This design was run with modified .lib files in place of the original ASAP7 PDK's. Gate delays, capacitances and power were changed (see the excerpt below), so these are not the results of the original ASAP7. The PDK's .lef, .gds and wire RC files are unchanged.

### config.mk
export PLATFORM = asap7
export DESIGN_NAME = dpram_ctrl
export DESIGN_NICKNAME = d
export VERILOG_FILES = /design/src/rtl/dpram_ctrl.sv
export SDC_FILE = /design/constraint.sdc
export NUM_CORES = 1
export LEC_CHECK = 0
export BC_NLDM_LIB_FILES = /design/modified/asap7sc7p5t_AO_RVT_FF_nldm_211120.lib /design/modified/asap7sc7p5t_INVBUF_RVT_FF_nldm_220122.lib /design/modified/asap7sc7p5t_OA_RVT_FF_nldm_211120.lib /design/modified/asap7sc7p5t_SIMPLE_RVT_FF_nldm_211120.lib /design/modified/asap7sc7p5t_SEQ_RVT_FF_nldm_220123.lib
export BUFFER_PORTS_ARGS = -buffer_cell BUFx2_ASAP7_75t_R
export CELL_PAD_IN_SITES_DETAIL_PLACEMENT = 0
export CELL_PAD_IN_SITES_GLOBAL_PLACEMENT = 1
export CORE_AREA = 1.2 1.2 19.4 12.4
export CORNER = BC
export CTS_CLUSTER_SIZE = 25
export DETAILED_ROUTE_END_ITERATION = 8
export DIE_AREA = 0 0 20.6 13.6
export PLACE_DENSITY_LB_ADDON = 0.3
export SLEW_MARGIN = 20
export SYNTH_ARGS = -nofsm -noshare
export SYNTH_HDL_FRONTEND = slang
export SYNTH_SLANG_ARGS = --single-unit
export TNS_END_PERCENT = 100
### constraint.sdc
# times in ps, capacitances in fF
create_clock -name clock -period 210 [get_ports clock]
set_clock_uncertainty 10 [all_clocks]
set_input_delay 21 -clock clock [delete_from_list [all_inputs] [get_ports clock]]
set_output_delay 21 -clock clock [all_outputs]
set_load 5 [all_outputs]
### src/rtl/dpram_ctrl.sv
`default_nettype none
// ============================================================================
//  Module   : dpram_ctrl
//  Purpose  : Single-clock true-dual-port RAM front end. Sits between user
//             logic and an external RAM macro and adds:
//               - a post-reset clear sweep writing InitValue to every word,
//               - per-port read-valid strobes matched to the macro latency,
//               - write/write collision arbitration (port A wins),
//               - optional write-first forwarding across ports.
//  Options  : DPRAM_BYPASS_EN - when defined, a read on one port and a write
//             on the other port to the same in-range address in the same
//             cycle returns the newly written word.
//  Ports    : clock, aclr (sync, active high)
//             address_x, data_x, rden_x, wren_x  - user requests (x = a, b)
//             q_x, qvalid_x                      - read data + 1-cycle strobe
//             ready                              - clear sweep finished
//             collision                          - write/write arbitrated
//             clk, ena/wea/addra/dina, douta     - macro port A
//             enb/web/addrb/dinb, doutb          - macro port B
//  Revision : 1.0 - initial release
// ============================================================================
module dpram_ctrl #(
    parameter int                   DataWidth    = 32,
    parameter int                   DataDepth    = 4,
    parameter int                   RAMAddWidth  = 2,
    parameter int                   MacroLatency = 1,
    parameter logic [DataWidth-1:0] InitValue    = '0
) (
    input  logic                   clock,
    input  logic                   aclr,
    // user port A
    input  logic [RAMAddWidth-1:0] address_a,
    input  logic [DataWidth-1:0]   data_a,
    input  logic                   rden_a,
    input  logic                   wren_a,
    output logic [DataWidth-1:0]   q_a,
    output logic                   qvalid_a,
    // user port B
    input  logic [RAMAddWidth-1:0] address_b,
    input  logic [DataWidth-1:0]   data_b,
    input  logic                   rden_b,
    input  logic                   wren_b,
    output logic [DataWidth-1:0]   q_b,
    output logic                   qvalid_b,
    // status
    output logic                   ready,
    output logic                   collision,
    // macro interface
    output logic                   clk,
    output logic                   ena,
    output logic                   wea,
    output logic [RAMAddWidth-1:0] addra,
    output logic [DataWidth-1:0]   dina,
    input  logic [DataWidth-1:0]   douta,
    output logic                   enb,
    output logic                   web,
    output logic [RAMAddWidth-1:0] addrb,
    output logic [DataWidth-1:0]   dinb,
    input  logic [DataWidth-1:0]   doutb
);

    // Depth held one bit wider than the address so that DataDepth equal to
    // 2^RAMAddWidth is representable and the range compare never wraps.
    localparam logic [RAMAddWidth:0] c_depth = (RAMAddWidth + 1)'(DataDepth);

    typedef enum logic [0:0] {
        ST_CLEAR = 1'b0,
        ST_READY = 1'b1
    } state_t;

    state_t                 r_state;
    state_t                 w_state_next;
    logic [RAMAddWidth:0]   r_sweep_cnt;
    logic                   w_sweep_active;
    logic                   w_ready;

    logic                   w_inrange_a;
    logic                   w_inrange_b;
    logic                   w_en_a;
    logic                   w_en_b;
    logic                   w_wr_a;
    logic                   w_wr_b_req;
    logic                   w_wr_b;
    logic                   w_rd_a;
    logic                   w_rd_b;
    logic                   w_collide;
    logic                   r_collision;

    logic                   r_rd_pipe_a [MacroLatency];
    logic                   r_rd_pipe_b [MacroLatency];
    logic [DataWidth-1:0]   w_load_a;
    logic [DataWidth-1:0]   w_load_b;
    logic [DataWidth-1:0]   r_q_a;
    logic [DataWidth-1:0]   r_q_b;
    logic                   r_qvalid_a;
    logic                   r_qvalid_b;

    assign clk = clock;

    // ------------------------------------------------------------------
    // Request decode
    // ------------------------------------------------------------------
    assign w_ready     = (r_state == ST_READY);
    assign w_inrange_a = ({1'b0, address_a} < c_depth);
    assign w_inrange_b = ({1'b0, address_b} < c_depth);

    assign w_en_a      = w_ready & (rden_a | wren_a) & w_inrange_a;
    assign w_en_b      = w_ready & (rden_b | wren_b) & w_inrange_b;

    // A write on the same port swallows a simultaneous read.
    assign w_wr_a      = w_ready & wren_a & w_inrange_a;
    assign w_wr_b_req  = w_ready & wren_b & w_inrange_b;
    assign w_rd_a      = w_ready & rden_a & ~wren_a & w_inrange_a;
    assign w_rd_b      = w_ready & rden_b & ~wren_b & w_inrange_b;

    // Port A owns a contested address; port B's write is dropped.
    assign w_collide   = w_wr_a & w_wr_b_req & (address_a == address_b);
    assign w_wr_b      = w_wr_b_req & ~w_collide;

    // The sweep stays in CLEAR for one idle cycle after the last word so
    // that ready rises exactly DataDepth edges after reset release.
    assign w_sweep_active = (r_sweep_cnt != c_depth);

    // ------------------------------------------------------------------
    // FSM: state register
    // ------------------------------------------------------------------
    always_ff @(posedge clock) begin
        if (aclr) begin
            r_state     <= ST_CLEAR;
            r_sweep_cnt <= '0;
        end else begin
            r_state <= w_state_next;
            if (r_state == ST_CLEAR && w_sweep_active) begin
                r_sweep_cnt <= r_sweep_cnt + 1'b1;
            end
        end
    end

    // ------------------------------------------------------------------
    // FSM: next state and macro drive
    // ------------------------------------------------------------------
    always_comb begin
        w_state_next = r_state;
        ena          = 1'b0;
        wea          = 1'b0;
        addra        = address_a;
        dina         = data_a;
        enb          = 1'b0;
        web          = 1'b0;
        addrb        = address_b;
        dinb         = data_b;
        case (r_state)
            ST_CLEAR: begin
                ena   = w_sweep_active;
                wea   = w_sweep_active;
                addra = r_sweep_cnt[RAMAddWidth-1:0];
                dina  = InitValue;
                if (!w_sweep_active) begin
                    w_state_next = ST_READY;
                end
            end
            ST_READY: begin
                ena = w_en_a;
                wea = w_wr_a;
                enb = w_en_b;
                web = w_wr_b;
            end
            default: begin
                w_state_next = ST_CLEAR;
            end
        endcase
    end

    // ------------------------------------------------------------------
    // Read-accepted pipelines, one stage per clock of macro latency
    // ------------------------------------------------------------------
    always_ff @(posedge clock) begin
        if (aclr) begin
            for (int i = 0; i < MacroLatency; i++) begin
                r_rd_pipe_a[i] <= 1'b0;
                r_rd_pipe_b[i] <= 1'b0;
            end
        end else begin
            r_rd_pipe_a[0] <= w_rd_a;
            r_rd_pipe_b[0] <= w_rd_b;
            for (int i = 1; i < MacroLatency; i++) begin
                r_rd_pipe_a[i] <= r_rd_pipe_a[i-1];
                r_rd_pipe_b[i] <= r_rd_pipe_b[i-1];
            end
        end
    end

`ifdef DPRAM_BYPASS_EN
    // ------------------------------------------------------------------
    // Cross-port write-first forwarding: the opposite port's write data
    // travels beside the read flag and replaces the macro output.
    // ------------------------------------------------------------------
    logic                 w_fwd_a;
    logic                 w_fwd_b;
    logic                 r_fwd_pipe_a [MacroLatency];
    logic                 r_fwd_pipe_b [MacroLatency];
    logic [DataWidth-1:0] r_fwd_data_a [MacroLatency];
    logic [DataWidth-1:0] r_fwd_data_b [MacroLatency];

    assign w_fwd_a = w_rd_a & w_wr_b & (address_a == address_b);
    assign w_fwd_b = w_rd_b & w_wr_a & (address_a == address_b);

    always_ff @(posedge clock) begin
        if (aclr) begin
            for (int i = 0; i < MacroLatency; i++) begin
                r_fwd_pipe_a[i] <= 1'b0;
                r_fwd_pipe_b[i] <= 1'b0;
                r_fwd_data_a[i] <= '0;
                r_fwd_data_b[i] <= '0;
            end
        end else begin
            r_fwd_pipe_a[0] <= w_fwd_a;
            r_fwd_pipe_b[0] <= w_fwd_b;
            r_fwd_data_a[0] <= data_b;
            r_fwd_data_b[0] <= data_a;
            for (int i = 1; i < MacroLatency; i++) begin
                r_fwd_pipe_a[i] <= r_fwd_pipe_a[i-1];
                r_fwd_pipe_b[i] <= r_fwd_pipe_b[i-1];
                r_fwd_data_a[i] <= r_fwd_data_a[i-1];
                r_fwd_data_b[i] <= r_fwd_data_b[i-1];
            end
        end
    end

    assign w_load_a = r_fwd_pipe_a[MacroLatency-1] ? r_fwd_data_a[MacroLatency-1] : douta;
    assign w_load_b = r_fwd_pipe_b[MacroLatency-1] ? r_fwd_data_b[MacroLatency-1] : doutb;
`else
    assign w_load_a = douta;
    assign w_load_b = doutb;
`endif

    // ------------------------------------------------------------------
    // Output registers: load only on the strobe, otherwise hold.
    // ------------------------------------------------------------------
    always_ff @(posedge clock) begin
        if (aclr) begin
            r_q_a       <= '0;
            r_q_b       <= '0;
            r_qvalid_a  <= 1'b0;
            r_qvalid_b  <= 1'b0;
            r_collision <= 1'b0;
        end else begin
            r_qvalid_a  <= r_rd_pipe_a[MacroLatency-1];
            r_qvalid_b  <= r_rd_pipe_b[MacroLatency-1];
            r_collision <= w_collide;
            if (r_rd_pipe_a[MacroLatency-1]) begin
                r_q_a <= w_load_a;
            end
            if (r_rd_pipe_b[MacroLatency-1]) begin
                r_q_b <= w_load_b;
            end
        end
    end

    assign q_a       = r_q_a;
    assign q_b       = r_q_b;
    assign qvalid_a  = r_qvalid_a;
    assign qvalid_b  = r_qvalid_b;
    assign collision = r_collision;
    assign ready     = w_ready;

endmodule
`default_nettype wire

### asap7_excerpts/config.mk
# Excerpt of asap7/config.mk
# The design's config.mk overrides what is set with ?=.
export DONT_USE_CELLS          = *x1p*_ASAP7* *xp*_ASAP7*
export DONT_USE_CELLS          += SDF* ICG*
export PLACE_DENSITY ?= 0.60
export MIN_ROUTING_LAYER       ?= M2
export MIN_CLK_ROUTING_LAYER   ?= M4
export MAX_ROUTING_LAYER       ?= M7
### asap7_excerpts/tech.lef
# Excerpt of asap7/lef/asap7_tech_1x_201209.lef
LAYER M1
  TYPE ROUTING ;
  DIRECTION VERTICAL ;
  PITCH 0.036 ;
  WIDTH 0.018 ;
END M1
LAYER M2
  TYPE ROUTING ;
  DIRECTION HORIZONTAL ;
  WIDTH 0.018 ;
  PITCH 0.045 0.036 ;
END M2
LAYER M3
  TYPE ROUTING ;
  DIRECTION VERTICAL ;
  PITCH 0.036 ;
  WIDTH 0.018 ;
END M3
LAYER M4
  TYPE ROUTING ;
  DIRECTION HORIZONTAL ;
  PITCH 0.048 ;
  WIDTH 0.024 ;
END M4
LAYER M5
  TYPE ROUTING ;
  DIRECTION VERTICAL ;
  PITCH 0.048 ;
  WIDTH 0.024 ;
END M5
LAYER M6
  TYPE ROUTING ;
  DIRECTION HORIZONTAL ;
  PITCH 0.064 ;
  WIDTH 0.032 ;
END M6
LAYER M7
  TYPE ROUTING ;
  DIRECTION VERTICAL ;
  PITCH 0.064 ;
  WIDTH 0.032 ;
  TYPE ROUTING ;
  DIRECTION VERTICAL ;
END M7
# Excerpt of asap7/lef/asap7sc7p5t_28_R_1x_220121a.lef
SITE asap7sc7p5t
  CLASS CORE ;
  SIZE 0.054 BY 0.270 ;
END asap7sc7p5t
### asap7_excerpts/setRC.tcl
# Excerpt of asap7/setRC.tcl
# kohm/um and fF/um, for estimates until the routed wires are extracted.
set_layer_rc -layer M2 -resistance 4.62311E-02 -capacitance 1.84542E-01
set_layer_rc -layer M3 -resistance 3.63251E-02 -capacitance 1.53955E-01
set_layer_rc -layer M4 -resistance 2.03083E-02 -capacitance 1.89434E-01
set_layer_rc -layer M5 -resistance 1.93005E-02 -capacitance 1.71593E-01
set_layer_rc -layer M6 -resistance 1.18619E-02 -capacitance 1.76146E-01
set_layer_rc -layer M7 -resistance 1.25311E-02 -capacitance 1.47030E-01
set_wire_rc -signal -resistance 3.23151E-02 -capacitance 1.73323E-01
set_wire_rc -clock -resistance 5.13971E-02 -capacitance 1.44549E-01
### asap7_excerpts/modified/cells.lib
/* modified .lib (not the original values) */
/* An excerpt, not the whole library; the values are the modified ones that the flow read. Cells:
   for some kinds of gate, the type with the most instances after synthesis of run 1. The tables are
   samples, cut to their first index points. Units and nominal conditions, the same in each file,
   are given once. Everything else is left out. */
/* /design/modified/asap7sc7p5t_AO_RVT_FF_nldm_211120.lib (modified) */
library (asap7sc7p5t_AO_RVT_FF_nldm_211120) {
  delay_model : table_lookup;
  capacitive_load_unit (1,ff);
  leakage_power_unit : "1pW";
  time_unit : "1ps";
  voltage_unit : "1V";
  nom_voltage : 0.77;
  lu_table_template (delay_template_7x7_x1) {
    variable_1 : input_net_transition;
    variable_2 : total_output_net_capacitance;
  }
  cell (AO21x1_ASAP7_75t_R) {
    area : 0.08748;
    leakage_power () {
      value : 40.1874;
    }
    pin (Y) {
      direction : output;
      function : "(A1 * A2) + (B)";
      timing () {
        related_pin : "A1";
        timing_sense : positive_unate;
        timing_type : combinational;
        cell_rise (delay_template_7x7_x1) {
          index_1 ("5, 10, 20");
          index_2 ("0.72, 1.44");
          values ( \
            "14.2744, 16.9077", \
            "15.2908, 17.9284", \
            "16.9736, 19.6594" \
          );
        }
      }
    }
    pin (A1) {
      direction : input;
      capacitance : 0.713009;
    }
    pin (A2) {
      direction : input;
      capacitance : 0.729299;
    }
    pin (B) {
      direction : input;
      capacitance : 0.729632;
    }
  }
}
/* /design/modified/asap7sc7p5t_INVBUF_RVT_FF_nldm_220122.lib (modified) */
library (asap7sc7p5t_INVBUF_RVT_FF_nldm_211120) {
  lu_table_template (delay_template_7x7_x1) {
    variable_1 : input_net_transition;
    variable_2 : total_output_net_capacitance;
  }
  power_lut_template (power_template_7x7_x1) {
    variable_1 : input_transition_time;
    variable_2 : total_output_net_capacitance;
  }
  cell (BUFx2_ASAP7_75t_R) {
    area : 0.0729;
    leakage_power () {
      value : 38.2706;
    }
    pin (Y) {
      direction : output;
      function : "A";
      timing () {
        related_pin : "A";
        timing_sense : positive_unate;
        timing_type : combinational;
        cell_rise (delay_template_7x7_x1) {
          index_1 ("5, 10");
          index_2 ("1.44, 2.88");
          values ( \
            "17.5812, 20.7497", \
            "19.6938, 22.8542" \
          );
        }
      }
      internal_power () {
        related_pin : "A";
        rise_power (power_template_7x7_x1) {
          index_1 ("5, 10");
          index_2 ("1.44, 2.88");
          values ( \
            "0.214042, 0.22381", \
            "0.207635, 0.21614" \
          );
        }
      }
    }
    pin (A) {
      direction : input;
      capacitance : 0.634746;
    }
  }
  cell (INVx1_ASAP7_75t_R) {
    area : 0.04374;
    leakage_power () {
      value : 15.6558;
    }
    pin (Y) {
      direction : output;
      function : "!A";
      timing () {
        related_pin : "A";
        timing_sense : negative_unate;
        timing_type : combinational;
        cell_rise (delay_template_7x7_x1) {
          index_1 ("5, 10");
          index_2 ("0.72, 1.44, 2.88");
          values ( \
            "9.83279, 13.5716, 20.8927", \
            "12.631, 16.7553, 24.0435" \
          );
        }
      }
    }
    pin (A) {
      direction : input;
      capacitance : 0.629019;
    }
  }
}
/* /design/modified/asap7sc7p5t_OA_RVT_FF_nldm_211120.lib (modified) */
library (asap7sc7p5t_OA_RVT_FF_nldm_211120) {
  lu_table_template (delay_template_7x7_x1) {
    variable_1 : input_net_transition;
    variable_2 : total_output_net_capacitance;
  }
  power_lut_template (power_template_7x7_x1) {
    variable_1 : input_transition_time;
    variable_2 : total_output_net_capacitance;
  }
  cell (OA211x2_ASAP7_75t_R) {
    area : 0.11664;
    leakage_power () {
      value : 93.3895;
    }
    pin (Y) {
      direction : output;
      function : "(A1 * B * C) + (A2 * B * C)";
      timing () {
        related_pin : "A1";
        timing_sense : positive_unate;
        timing_type : combinational;
        cell_rise (delay_template_7x7_x1) {
          index_1 ("5, 10");
          index_2 ("1.44, 2.88, 5.76");
          values ( \
            "32.7167, 37.5915, 45.6428", \
            "35.116, 39.8291, 47.9191" \
          );
        }
      }
      internal_power () {
        related_pin : "C";
        when : "(!A1 * A2 * B)";
        rise_power (power_template_7x7_x1) {
          index_1 ("5, 10");
          index_2 ("1.44, 2.88");
          values ( \
            "0.178985, 0.183664", \
            "0.177325, 0.181845" \
          );
        }
      }
    }
    pin (A1) {
      direction : input;
      capacitance : 0.443756;
    }
    pin (A2) {
      direction : input;
      capacitance : 0.467744;
    }
    pin (B) {
      direction : input;
      capacitance : 0.358354;
    }
    pin (C) {
      direction : input;
      capacitance : 0.366754;
    }
  }
}
/* /design/modified/asap7sc7p5t_SIMPLE_RVT_FF_nldm_211120.lib (modified) */
library (asap7sc7p5t_SIMPLE_RVT_FF_nldm_250407) {
  lu_table_template (delay_template_7x7) {
    variable_1 : input_net_transition;
    variable_2 : total_output_net_capacitance;
  }
  cell (AND2x2_ASAP7_75t_R) {
    area : 0.08748;
    cell_leakage_power : 60.3171;
    leakage_power () {
      value : 60.3171;
    }
    pin (Y) {
      direction : output;
      function : "(A * B)";
      timing () {
        related_pin : "A";
        timing_sense : positive_unate;
        timing_type : combinational;
        cell_rise (delay_template_7x7) {
          index_1 ("5, 10");
          index_2 ("1.44, 2.88");
          values ( \
            "22.4295, 26.2701", \
            "23.9266, 27.7635" \
          );
        }
      }
    }
    pin (A) {
      direction : input;
      capacitance : 0.689943;
    }
    pin (B) {
      direction : input;
      capacitance : 0.703953;
    }
  }
  cell (NAND2x1_ASAP7_75t_R) {
    area : 0.08748;
    cell_leakage_power : 35.0509;
    leakage_power () {
      value : 35.0509;
    }
    pin (Y) {
      direction : output;
      function : "(!A) + (!B)";
      timing () {
        related_pin : "A";
        timing_sense : negative_unate;
        timing_type : combinational;
        cell_rise (delay_template_7x7) {
          index_1 ("5, 10, 20");
          index_2 ("0.72, 1.44, 2.88");
          values ( \
            "11.012, 13.8552, 19.382", \
            "13.3395, 16.1996, 21.7641", \
            "17.4579, 20.8611, 26.6449" \
          );
        }
      }
    }
    pin (A) {
      direction : input;
      capacitance : 1.35951;
    }
    pin (B) {
      direction : input;
      capacitance : 1.36149;
    }
  }
  cell (NOR2x1_ASAP7_75t_R) {
    area : 0.08748;
    cell_leakage_power : 23.3952;
    leakage_power () {
      value : 23.3952;
    }
    pin (Y) {
      direction : output;
      function : "(!A * !B)";
      timing () {
        related_pin : "A";
        timing_sense : negative_unate;
        timing_type : combinational;
        cell_rise (delay_template_7x7) {
          index_1 ("5, 10");
          index_2 ("0.72, 1.44, 2.88");
          values ( \
            "11.189, 14.3042, 20.3972", \
            "13.1988, 16.4134, 22.5369" \
          );
        }
      }
    }
    pin (A) {
      direction : input;
      capacitance : 1.27464;
    }
    pin (B) {
      direction : input;
      capacitance : 1.2919;
    }
  }
  cell (OR2x2_ASAP7_75t_R) {
    area : 0.08748;
    cell_leakage_power : 79.0313;
    leakage_power () {
      value : 79.0313;
    }
    pin (Y) {
      direction : output;
      function : "(A) + (B)";
      timing () {
        related_pin : "A";
        timing_sense : positive_unate;
        timing_type : combinational;
        cell_rise (delay_template_7x7) {
          index_1 ("5, 10, 20");
          index_2 ("1.44, 2.88");
          values ( \
            "24.1395, 28.1199", \
            "26.777, 30.7472", \
            "31.7482, 35.7182" \
          );
        }
      }
    }
    pin (A) {
      direction : input;
      capacitance : 0.665978;
    }
    pin (B) {
      direction : input;
      capacitance : 0.663569;
    }
  }
  cell (XNOR2x2_ASAP7_75t_R) {
    area : 0.16038;
    cell_leakage_power : 71.0079;
    leakage_power () {
      value : 71.0079;
    }
    pin (Y) {
      direction : output;
      function : "(A * B) + (!A * !B)";
      timing () {
        related_pin : "A";
        timing_sense : non_unate;
        timing_type : combinational;
        cell_rise (delay_template_7x7) {
          index_1 ("5, 10, 20");
          index_2 ("1.44, 2.88, 5.76");
          values ( \
            "35.0427, 38.8746, 45.7542", \
            "36.9953, 40.8363, 47.709", \
            "40.4128, 44.2489, 51.1394" \
          );
        }
      }
    }
    pin (A) {
      direction : input;
      capacitance : 1.17964;
    }
    pin (B) {
      direction : input;
      capacitance : 1.10563;
    }
  }
}
/* /design/modified/asap7sc7p5t_SEQ_RVT_FF_nldm_220123.lib (modified) */
library (asap7sc7p5t_SEQ_RVT_FF_nldm_220123) {
  lu_table_template (delay_template_7x7) {
    variable_1 : input_net_transition;
    variable_2 : total_output_net_capacitance;
  }
  power_lut_template (passive_power_template_7x1) {
    variable_1 : input_transition_time;
  }
  cell (DFFHQNx1_ASAP7_75t_R) {
    area : 0.2916;
    leakage_power () {
      value : 73.842;
    }
    pin (QN) {
      direction : output;
      function : "IQN";
      timing () {
        related_pin : "CLK";
        timing_sense : non_unate;
        timing_type : rising_edge;
        cell_rise (delay_template_7x7) {
          index_1 ("5, 10");
          index_2 ("0.72, 1.44");
          values ( \
            "36.4553, 40.0531", \
            "38.154, 41.7088" \
          );
        }
      }
    }
    pin (CLK) {
      direction : input;
      capacitance : 0.595091;
      internal_power () {
        when : "(!D * !QN)";
        fall_power (passive_power_template_7x1) {
          index_1 ("5, 10, 20");
          values ( \
            "0.875926, 0.868855, 0.862562" \
          );
        }
      }
    }
    pin (D) {
      direction : input;
      capacitance : 0.708339;
    }
    ff (IQN,IQNN) {
      clocked_on : "CLK";
      next_state : "!D";
    }
  }
}
Results with the modified .lib:
Cells and area after synthesis of run 1, for the excerpt's cell types
- instances and area (library cell ; number ; area of all instances (µm²)):
    BUFx2 ; 82 ; 5.978
    DFFHQNx1 ; 73 ; 21.287
    INVx1 ; 72 ; 3.149
    NAND2x1 ; 67 ; 5.861
    OA211x2 ; 65 ; 7.582
    AND2x2 ; 34 ; 2.974
    AO21x1 ; 5 ; 0.437
    NOR2x1 ; 3 ; 0.262
    OR2x2 ; 2 ; 0.175
    XNOR2x2 ; 1 ; 0.160
    other types (16) ; 61 ; 6.663
    total ; 465 ; 54.529

Results with the modified .lib:
==> results.ini, run 1 <==
[final_layout]
final_area_um2 = 75.85
post-route-util_pct = 38.71
final_common_cell = BUFx2
antennaDiodeCount = 0
final_cell_mix = BUFx2 (304), INVx1 (72), DFFHQNx1 (70)
final_layout_size_suffix_gt1_share_pct = 67.99
area_growth_pct = 39.09
fin_nets = 839

[drt]
wl_m4_um = 223
vias_per_cell = 5.655
via_count = 4445
wire_per_inst_um = 1.767
dr_wl_m3_um = 508
drt_iter0_drc = 77
drt_first_pass_iters = 4
drc = 0
postRouteAntennaNets = 0
wl_m2_um = 533
wl_um = 1389

[yosys]
yosysTopAreaCell = DFFHQNx1
synthTopCellsByArea = DFFHQNx1 (39%), OA211x2 (14%), BUFx2 (11%), NAND2x1 (11%), INVx1 (5.8%)
syn_nets = 603
ys_warn_count = 1
avgSynthCellArea_um2 = 0.1173
yosysUniqueCellTypes = 26
yosys.area.top_type_share_pct = 39.04
mappedNetlistArea_um2 = 54.53
synth-seq-cells = 73
seq_area_frac_synth_pct = 39.04
syn_inst = 465

[global_route]
grt_start_max_net_pins = 68
grtUsageTotal_pct = 5.851
grt_pass1_wl_um = 2077
grt_pass1_vias = 4416
grt_overflow = 0

[sta]
rsz0062_at_grt = true
hold_viol = 0
relSlewSlack_pct = 65.88
fin_crit_sh_pct = 127.4
maxClockFrequency_ghz = 3.737
fin_crit_ps = 267.6
tightest_slew_ps = 109.2
setup_viol = 39
slew_violations = 0
worst_slack_ps = -57.59

[placement]
dpl_cell_area_um2 = 63.58
io_buffers = 214
place_ws_ps = 2.520
hpwl_um = 1016
place_congestion = 0.5659

[cts]
clock_path_buffers = 2
cts_tree = done
path_clk_slew_ps = 26
cts_buffers = 9
htreeDepth = 3
insertion_delay_ps = 65
cts-root-buf = BUFx4

[worst_setup_path]
start_kind = flip-flop
cp.arrival_ps = 237
worst-setup-path-type = reg2out
worst-endpoint-required_ps = 179
end_kind = primary output
crit_path_max_fanout = 5

[die]
die-area_um2 = 280.2
core_um2 = 196.0
fp.dieW_um = 20.60
ios = 279
die_h_um = 13.60
start_util_pct = 27.83
rows = 40

[job]
max_cap_violations = 0

[power]
power.leakage_nw = 27.35
peakVddDrop_v = 0.004294
power_density_mw_per_mm2 = 16700

[run_status]
status = finished, violations left
violations = setup timing

[hold_path]
hp-class = in2reg

-- cell type report --
cell class              count  area [um2]
clock inverters             6      0.4666
multi-input cells         191       19.17
fillers                   939       120.1
flip-flops and latches     73       21.33
inverters                  74       3.339
well taps                  80       2.333
repair buffers            350       27.88
clock buffers              12       1.327
-- report_power, final --
part	switching, mW	internal, mW
Combinational	0.0979	0.119
Sequential	0.00730	0.640
Clock	0.242	0.160
-- final timing paths --
check / slack, ps / cells past startpoint / start / to
worst max-delay path: -58 / 4 / ready$_SDFF_PP0_ / ena
worst min-delay path: 8 / 2 / doutb[20] / q_b[20]$_SDFFE_PP0P_
worst max register to register: 9 / 3 / r_rd_pipe_b[0]$_SDFF_PP0_ / q_b[20]$_SDFFE_PP0P_
worst min register to register: 65 / 3 / r_sweep_cnt[1]$_SDFFE_PP0P_ / r_sweep_cnt[0]$_SDFFE_PP0P_
-- synth_stat cells --
library cell / instances
AND2x2: 34
XOR2x2: 1
INVx1: 72
BUFx4f: 2
BUFx3: 32
OA21x2: 2
OA31x2: 1
BUFx6f: 9
BUFx4: 1
INVx3: 1
DFFHQNx1: 73
OA211x2: 65
AO31x2: 1
INVx5: 1
AOI21x1: 1
BUFx2: 82
NOR2x1: 3
OR3x1: 1
OR4x1: 1
OR2x2: 2
AND3x1: 5
NAND2x1: 67
BUFx16f: 1
XNOR2x2: 1
NOR3x1: 1
AO21x1: 5
-- critical path, cell delays in order (launching register included) --
cell and delay (ps):
DFFHQNx2 61, OR2x2 35, OA31x2 37, AO21x1 22, BUFx3 24
-- metal layers --
layer | global-route usage (%) | vias to the layer above | share of wire, %
M6 | 0.1718 | 0 | 0.22
M1 | - | 1820 | -
M7 | 0 | - | 0
M2 | 11.94 | 2143 | 38
M5 | 2.961 | 16 | 8.6
M3 | 9.414 | 314 | 37
M4 | 4.815 | 152 | 16
-- per-stage QoR --
| step | hold slack (ps) | TNS [ps] | cells | total power [mW] |
|---|---|---|---|---|
| floorplan | 15.57 | -92.18 | 465 | 0.8213 |
| global placement | 32.10 | 0 | 651 | 0.8529 |
| detailed placement | 32.10 | 0 | 651 | 0.8527 |
| CTS | 0.0003747 | -2281 | 786 | 1.261 |
| global route | 4.828 | -2074 | 786 | 1.301 |
| finish | 8.403 | -1735 | 786 | 1.267 |
-- registers in the layout (all words and copies together) (netlist names) --
| name | count |
|---|---|
| r_rd_pipe_a | 1 |
| q_a | 32 |
| ready | 1 |
| qvalid_a | 1 |
| r_sweep_cnt | 3 |
| r_rd_pipe_b | 1 |
| q_b | 32 |
| qvalid_b | 1 |
| collision | 1 |
-- logic make-up (layout without fill, tap and decap cells) --
family | after synthesis | in the layout | share of synthesized area (%)
AO/OA/AOI/OAI | 75 | 75 | 16.12
XOR/XNOR | 2 | 2 | 0.5882
buffers and inverters | 201 | 442 | 25.80
flip-flops | 73 | 73 | 39.04
AND/OR/NAND/NOR | 114 | 114 | 18.45
-- repair_timing --
action	CTS	global route
gates cloned	1	0
endpoints found under the setup margin	40	43
setup buffers	1	0
pin swaps	0	1
resized for setup	11	56
endpoints found under the hold margin	69	0
hold buffers	117	0
Note: power is estimated with default switching activity, not from simulation.
==> run 2, diff against run 1 <==
Clock period 210 ps to 240 ps, I/O delays scaled along.
Results with the modified .lib:
==> run 2 against run 1 <==
Compared with the run above:
- the run still ends with setup timing unresolved
- non-clock buffer count up 20
- sequential power decreased by 12%
- critical path depth stayed put
- combinational power shrank 5%
- worst setup slack improved by 12 ps
- die area did not move
- global-route usage increased by 0.12 points
- first-iteration DRC count down 1.3%
==> results.ini, run 2 (same netlist as run 1, synthesis figures left out) <==
[final_layout]
area_growth_pct = 45.16
fin_nets = 858  ; +2.3%
final_common_cell = BUFx2
final_layout_size_suffix_gt1_share_pct = 68.92  ; +0.93 points
antennaDiodeCount = 0  ; unchanged
stdcell_count = 804  ; +2.3%
final_cell_mix = BUFx2 (316), INVx1 (72), DFFHQNx1 (69)

[placement]
place_congestion = 0.5588  ; -1.3%
placed_cells = 645  ; -0.92%
place_ws_ps = 8.177  ; +5.658 ps
io_buffers = 214  ; unchanged
hpwl_um = 1019  ; +0.32%

[sta]
fin_crit_sh_pct = 119.2
slew_violations = 0  ; unchanged
worst_slack_ps = -46.04  ; +11.55 ps
fin_crit_ps = 286.0
rsz0062_at_grt = true
maxClockFrequency_ghz = 3.496
relSlewSlack_pct = 65.02  ; -0.85 points
setup_tns_ps = -1335  ; +399.5 ps
hold_viol = 0  ; unchanged
tightest_slew_ps = 111.9  ; +2.727 ps
setup_viol = 40  ; +2.6%
hold_ws_ps = 5.079  ; -3.323 ps

[worst_setup_path]
r2r_slack_ps = 6  ; -3 ps
worst-setup-path-type = reg2out
endpoint = ena
r2r_cells = 6  ; +3
end_kind = primary output
r2r_end = r_sweep_cnt[2]$_SDFFE_PP0P_
cp.arrival_ps = 252  ; +15 ps
crit_path_start = ready$_SDFF_PP0_
worst-endpoint-required_ps = 206  ; +27 ps
crit_path_max_fanout = 5  ; unchanged
timing.rr.start = ready$_SDFF_PP0_
start_kind = flip-flop

[die]
die-area_um2 = 280.2  ; unchanged
ios = 279  ; unchanged
start_util_pct = 27.83  ; unchanged
fp.dieW_um = 20.60  ; unchanged
core_um2 = 196.0  ; unchanged
rows = 40  ; unchanged
die_h_um = 13.60  ; unchanged

[cts]
cts-root-buf = BUFx4
cts_buffers = 9  ; unchanged
cts_tree = done
htreeDepth = 3  ; unchanged
clock_path_buffers = 2  ; unchanged
insertion_delay_ps = 69  ; +3 ps
path_clk_slew_ps = 26  ; about the same

[drt]
drc = 0  ; unchanged
drt_iter0_drc = 76  ; -1.3%
drt_first_pass_iters = 4  ; unchanged
postRouteAntennaNets = 0  ; unchanged
vias_per_cell = 5.636  ; -0.35%
wl_um = 1399  ; +0.72%
via_count = 4531  ; +1.9%
wire_per_inst_um = 1.740  ; -1.5%

[power]
finalPower_mw = 1.088  ; -14%
power.leakage_nw = 29.42  ; +7.6%
power_density_mw_per_mm2 = 13750  ; -18%
peakVddDrop_v = 0.002856  ; -33%

[global_route]
grt_overflow = 0  ; unchanged
grt_pass1_vias = 4429  ; +0.29%
grt_start_max_net_pins = 68  ; unchanged
grtUsageTotal_pct = 5.969  ; +0.12 points
grt_pass1_wl_um = 2167  ; +4.3%

[run_status]
status = finished, violations left
violations = setup timing

[job]
max_cap_violations = 0  ; unchanged

[hold_path]
hp-class = in2reg

[run 2: power by group]
group	internal [mW]	switching (mW)	leakage (nW)	total (mW)
combinational	0.116	0.0904	22.9	0.207
clock	0.109	0.204	0.501	0.314
sequential	0.560	0.00757	5.98	0.568
[run 2: metrics by stage]
stage               area, um2  util [%]
floorplan               54.53         -
global placement        63.12     32.21
detailed placement      63.12     32.21
CTS                     78.12     39.87
global route            79.15     40.39
finish                  79.15     40.39
[run 2: area by class of cell]
type	instances	area, um2
clock buffer	10	0.9914
tap	80	2.333
timing repair buffer	370	30.57
fill	975	116.8
multi-input combinational	191	20.05
inverter	74	3.353
sequential	73	21.35
clock inverter	6	0.5103
[run 2: repair_timing]
item | CTS | global route
gates resized for setup | 98 | 9
setup buffers | 5 | 0
hold endpoints to repair | 70 | 3
cloned | 0 | 1
hold buffers | 134 | 5
pin swaps | 2 | 2
setup endpoints to repair | 40 | 40
[run 2: per-layer routing]
layer	wire, um	vias to the layer above	global-route usage (%)	share of wire (%)
M1	-	1857	-	-
M2	563	2197	13.03	40
M3	515	299	9.336	37
M4	195	164	4.623	14
M5	122	14	2.707	8.7
M6	1	0	0.1503	0.071
M7	0	-	0	0
[run 2: how the worst min path moves through the flow]
stage | start | endpoint | slack, ps | depth (start not counted)
final | aclr | r_sweep_cnt[0]$_SDFFE_PP0P_ | 5 | 4
after floorplan | rden_a | r_rd_pipe_a[0]$_SDFF_PP0_ | 19 | 1
after CTS | douta[0] | q_a[0]$_SDFFE_PP0P_ | -20 | 2
after global placement | clock | clk | 37 | 1
after detailed placement | clock | clk | 37 | 1
after global routing | aclr | r_sweep_cnt[0]$_SDFFE_PP0P_ | 3 | 4
[run 2: worst max-delay path, cell delays in order (launching register included)]
cell and delay, ps:
DFFHQNx2 62, OR2x2 37, OA31x2 39, AO21x1 22
BUFx3 24
==> run 3, diff against run 2 <==
Settings changed: CORE_AREA 1.2 1.2 19.4 12.4 to 1.2 1.2 18.5 11.8, DIE_AREA 0 0 20.6 13.6 to 0 0 19.7 13, HOLD_SLACK_MARGIN from default to 6.0.
Clock period 240 ps to 270 ps, I/O delays scaled along.
Results with the modified .lib:
==> run 3 against run 2 <==
Compared with the run above:
- the flow still finishes with violations (setup timing)
- via count fell by 2.9%
- routed wire length fell by 5.4%
- combinational power fell by 18%
- cell area fell by 2.5%
- sequential share of layout area rose by 0.71 points
- non-clock buffer count fell by 5
- global-route usage rose by 0.29 points
- core utilization rose by 3.3 points
- critical endpoint unchanged
- largest cell class unchanged
==> results.ini, run 3 (same netlist as run 1, synthesis figures left out) <==
[worst_setup_path]
cp.arrival_ps = 245  ; -7 ps
r2r_cells = 3  ; -3
r2r_end = q_b[23]$_SDFFE_PP0P_
end_kind = primary output
r2r_slack_ps = 57  ; +52 ps
worst-endpoint-required_ps = 233  ; +27 ps
timing.rr.start = r_rd_pipe_b[0]$_SDFF_PP0_
worst-setup-path-type = reg2out
start_kind = flip-flop
crit_path_max_fanout = 4  ; -1

[power]
finalPower_mw = 0.9858  ; -9.4%
power_density_mw_per_mm2 = 12770  ; -7.1%
peakVddDrop_v = 0.003624  ; +27%
power.leakage_nw = 27.56  ; -6.3%

[cts]
path_clk_slew_ps = 29  ; +3 ps
cts-root-buf = BUFx4
htreeDepth = 3  ; unchanged
insertion_delay_ps = 70  ; about the same
clock_path_buffers = 2  ; unchanged
cts_buffers = 9  ; unchanged
cts_tree = done

[die]
die_h_um = 13  ; -4.4%
fp.dieW_um = 19.70  ; -4.4%
rows = 38  ; -5.0%
ios = 279  ; unchanged
die-area_um2 = 256.1  ; -8.6%
start_util_pct = 30.85  ; +3.0 points
core_um2 = 176.7  ; -9.8%

[drt]
vias_per_cell = 5.529  ; -1.9%
wl_m4_um = 222  ; +14%
postRouteAntennaNets = 0  ; unchanged
via_count = 4401  ; -2.9%
wl_um = 1323  ; -5.4%
drt_iter0_drc = 94  ; +24%
drc = 0  ; unchanged
dr_wl_m3_um = 506  ; -1.7%
wire_per_inst_um = 1.662  ; -4.5%
drt_first_pass_iters = 3  ; -1
wl_m2_um = 501  ; -11%

[placement]
hpwl_um = 988.8  ; -3.0%
placed_cells = 637  ; -1.2%
io_buffers = 214  ; unchanged
place_congestion = 0.5484  ; -1.9%
place_ws_ps = 34.98  ; +26.81 ps

[global_route]
grt_overflow = 0  ; unchanged
grtUsageTotal_pct = 6.263  ; +0.29 points
grt_start_max_net_pins = 68  ; unchanged
grt_pass1_wl_um = 2067  ; -4.6%
grt_pass1_vias = 4514  ; +1.9%

[sta]
hold_ws_ps = 11.22  ; +6.139 ps
maxClockFrequency_ghz = 3.542
fin_crit_ps = 282.3
worst_slack_ps = -12.32  ; +33.73 ps
hold_viol = 0  ; unchanged
relSlewSlack_pct = 56.42  ; -8.6 points
fin_crit_sh_pct = 104.6
setup_viol = 17  ; -57%
slew_violations = 0  ; unchanged
rsz0062_at_grt = true
tightest_slew_ps = 139.5  ; +27.53 ps

[final_layout]
fillers = 900  ; -7.7%
post-route-util_pct = 43.67  ; +3.3 points
final_cell_mix = BUFx2 (329), INVx1 (70), DFFHQNx1 (68)
stdcell_count = 796  ; -1.0%
antennaDiodeCount = 0  ; unchanged
fin_nets = 853  ; -0.58%
final_common_cell = BUFx2
area_growth_pct = 41.55
final_layout_size_suffix_gt1_share_pct = 69.17  ; +0.24 points

[hold_path]
min-delay-start = aclr
min_to = qvalid_a$_SDFF_PP0_
hp-class = in2reg
holdPathStages = 4  ; unchanged

[job]
max_cap_violations = 0  ; unchanged

[run_status]
status = finished, violations left
violations = setup timing

==> run 3: cell count changes in the layout (fill, tap and decap cells not counted), sizes merged <==
cell	before	now
BUF	380	375
CKINVDC	0	2
INV	80	79
==> run 3: critical path, cell delays in order (launching register included) <==
cell,delay [ps]
DFFHQNx2,60
OR2x2,34
OA31x2,36
AO21x1,21
BUFx3,24
==> run 3: layer usage <==
layer | track usage, % | part of all wire, % | vias up
M1 | - | - | 1848
M2 | 12.91 | 38 | 2076
M3 | 10.46 | 38 | 310
M4 | 5.354 | 17 | 141
M5 | 2.216 | 6.4 | 26
M6 | 0.3338 | 0.45 | 0
M7 | 0 | 0 | -
==> run 3: layout make-up <==
type	count	area [um2]	area share, %
timing repair buffer	365	28.93	37.48
sequential	73	21.36	27.67
multi-input combinational	191	19.17	24.84
inverter	74	3.383	4.382
tap	76	2.216	2.871
clock inverter	7	1.137	1.473
clock buffer	10	0.9914	1.284
==> run 3: worst max-delay path by stage <==
stage,startpoint,endpoint,depth (start not counted),slack [ps]
final,ready$_SDFF_PP0_,ena,4,-12
after CTS,ready$_SDFF_PP0_,dina[4],4,-15
after global routing,ready$_SDFF_PP0_,ena,4,-20
after global placement,aclr,q_a[5]$_SDFFE_PP0P_,3,41
after detailed placement,aclr,q_a[18]$_SDFFE_PP0P_,3,35
after floorplan,r_sweep_cnt[1]$_SDFFE_PP0P_,ena,3,47
==> run 3: report_power, final <==
group / total (mW) / internal (mW) / switching, mW / leakage (nW)
Clock: 0.310 / 0.109 / 0.201 / 0.614
Sequential: 0.505 / 0.499 / 0.00671 / 6.00
Combinational: 0.170 / 0.0948 / 0.0756 / 20.9
Total: 0.986 / 0.703 / 0.283 / 27.6
==> run 3: what timing repair did <==
action,in CTS,in global routing
hold endpoints to repair,70,5
cloned,1,0
hold buffers,133,7
setup endpoints to repair,39,39
resized for setup,11,54
setup buffers,2,0
==> run 3: metrics by stage <==
stage / TNS [ps] / instance area [um2]
after floorplan: 0 / 54.53
after global placement: 0 / 62.65
after detailed placement: 0 / 62.65
after CTS: -393.6 / 74.84
after global routing: -415.4 / 77.19
final: -99.23 / 77.19
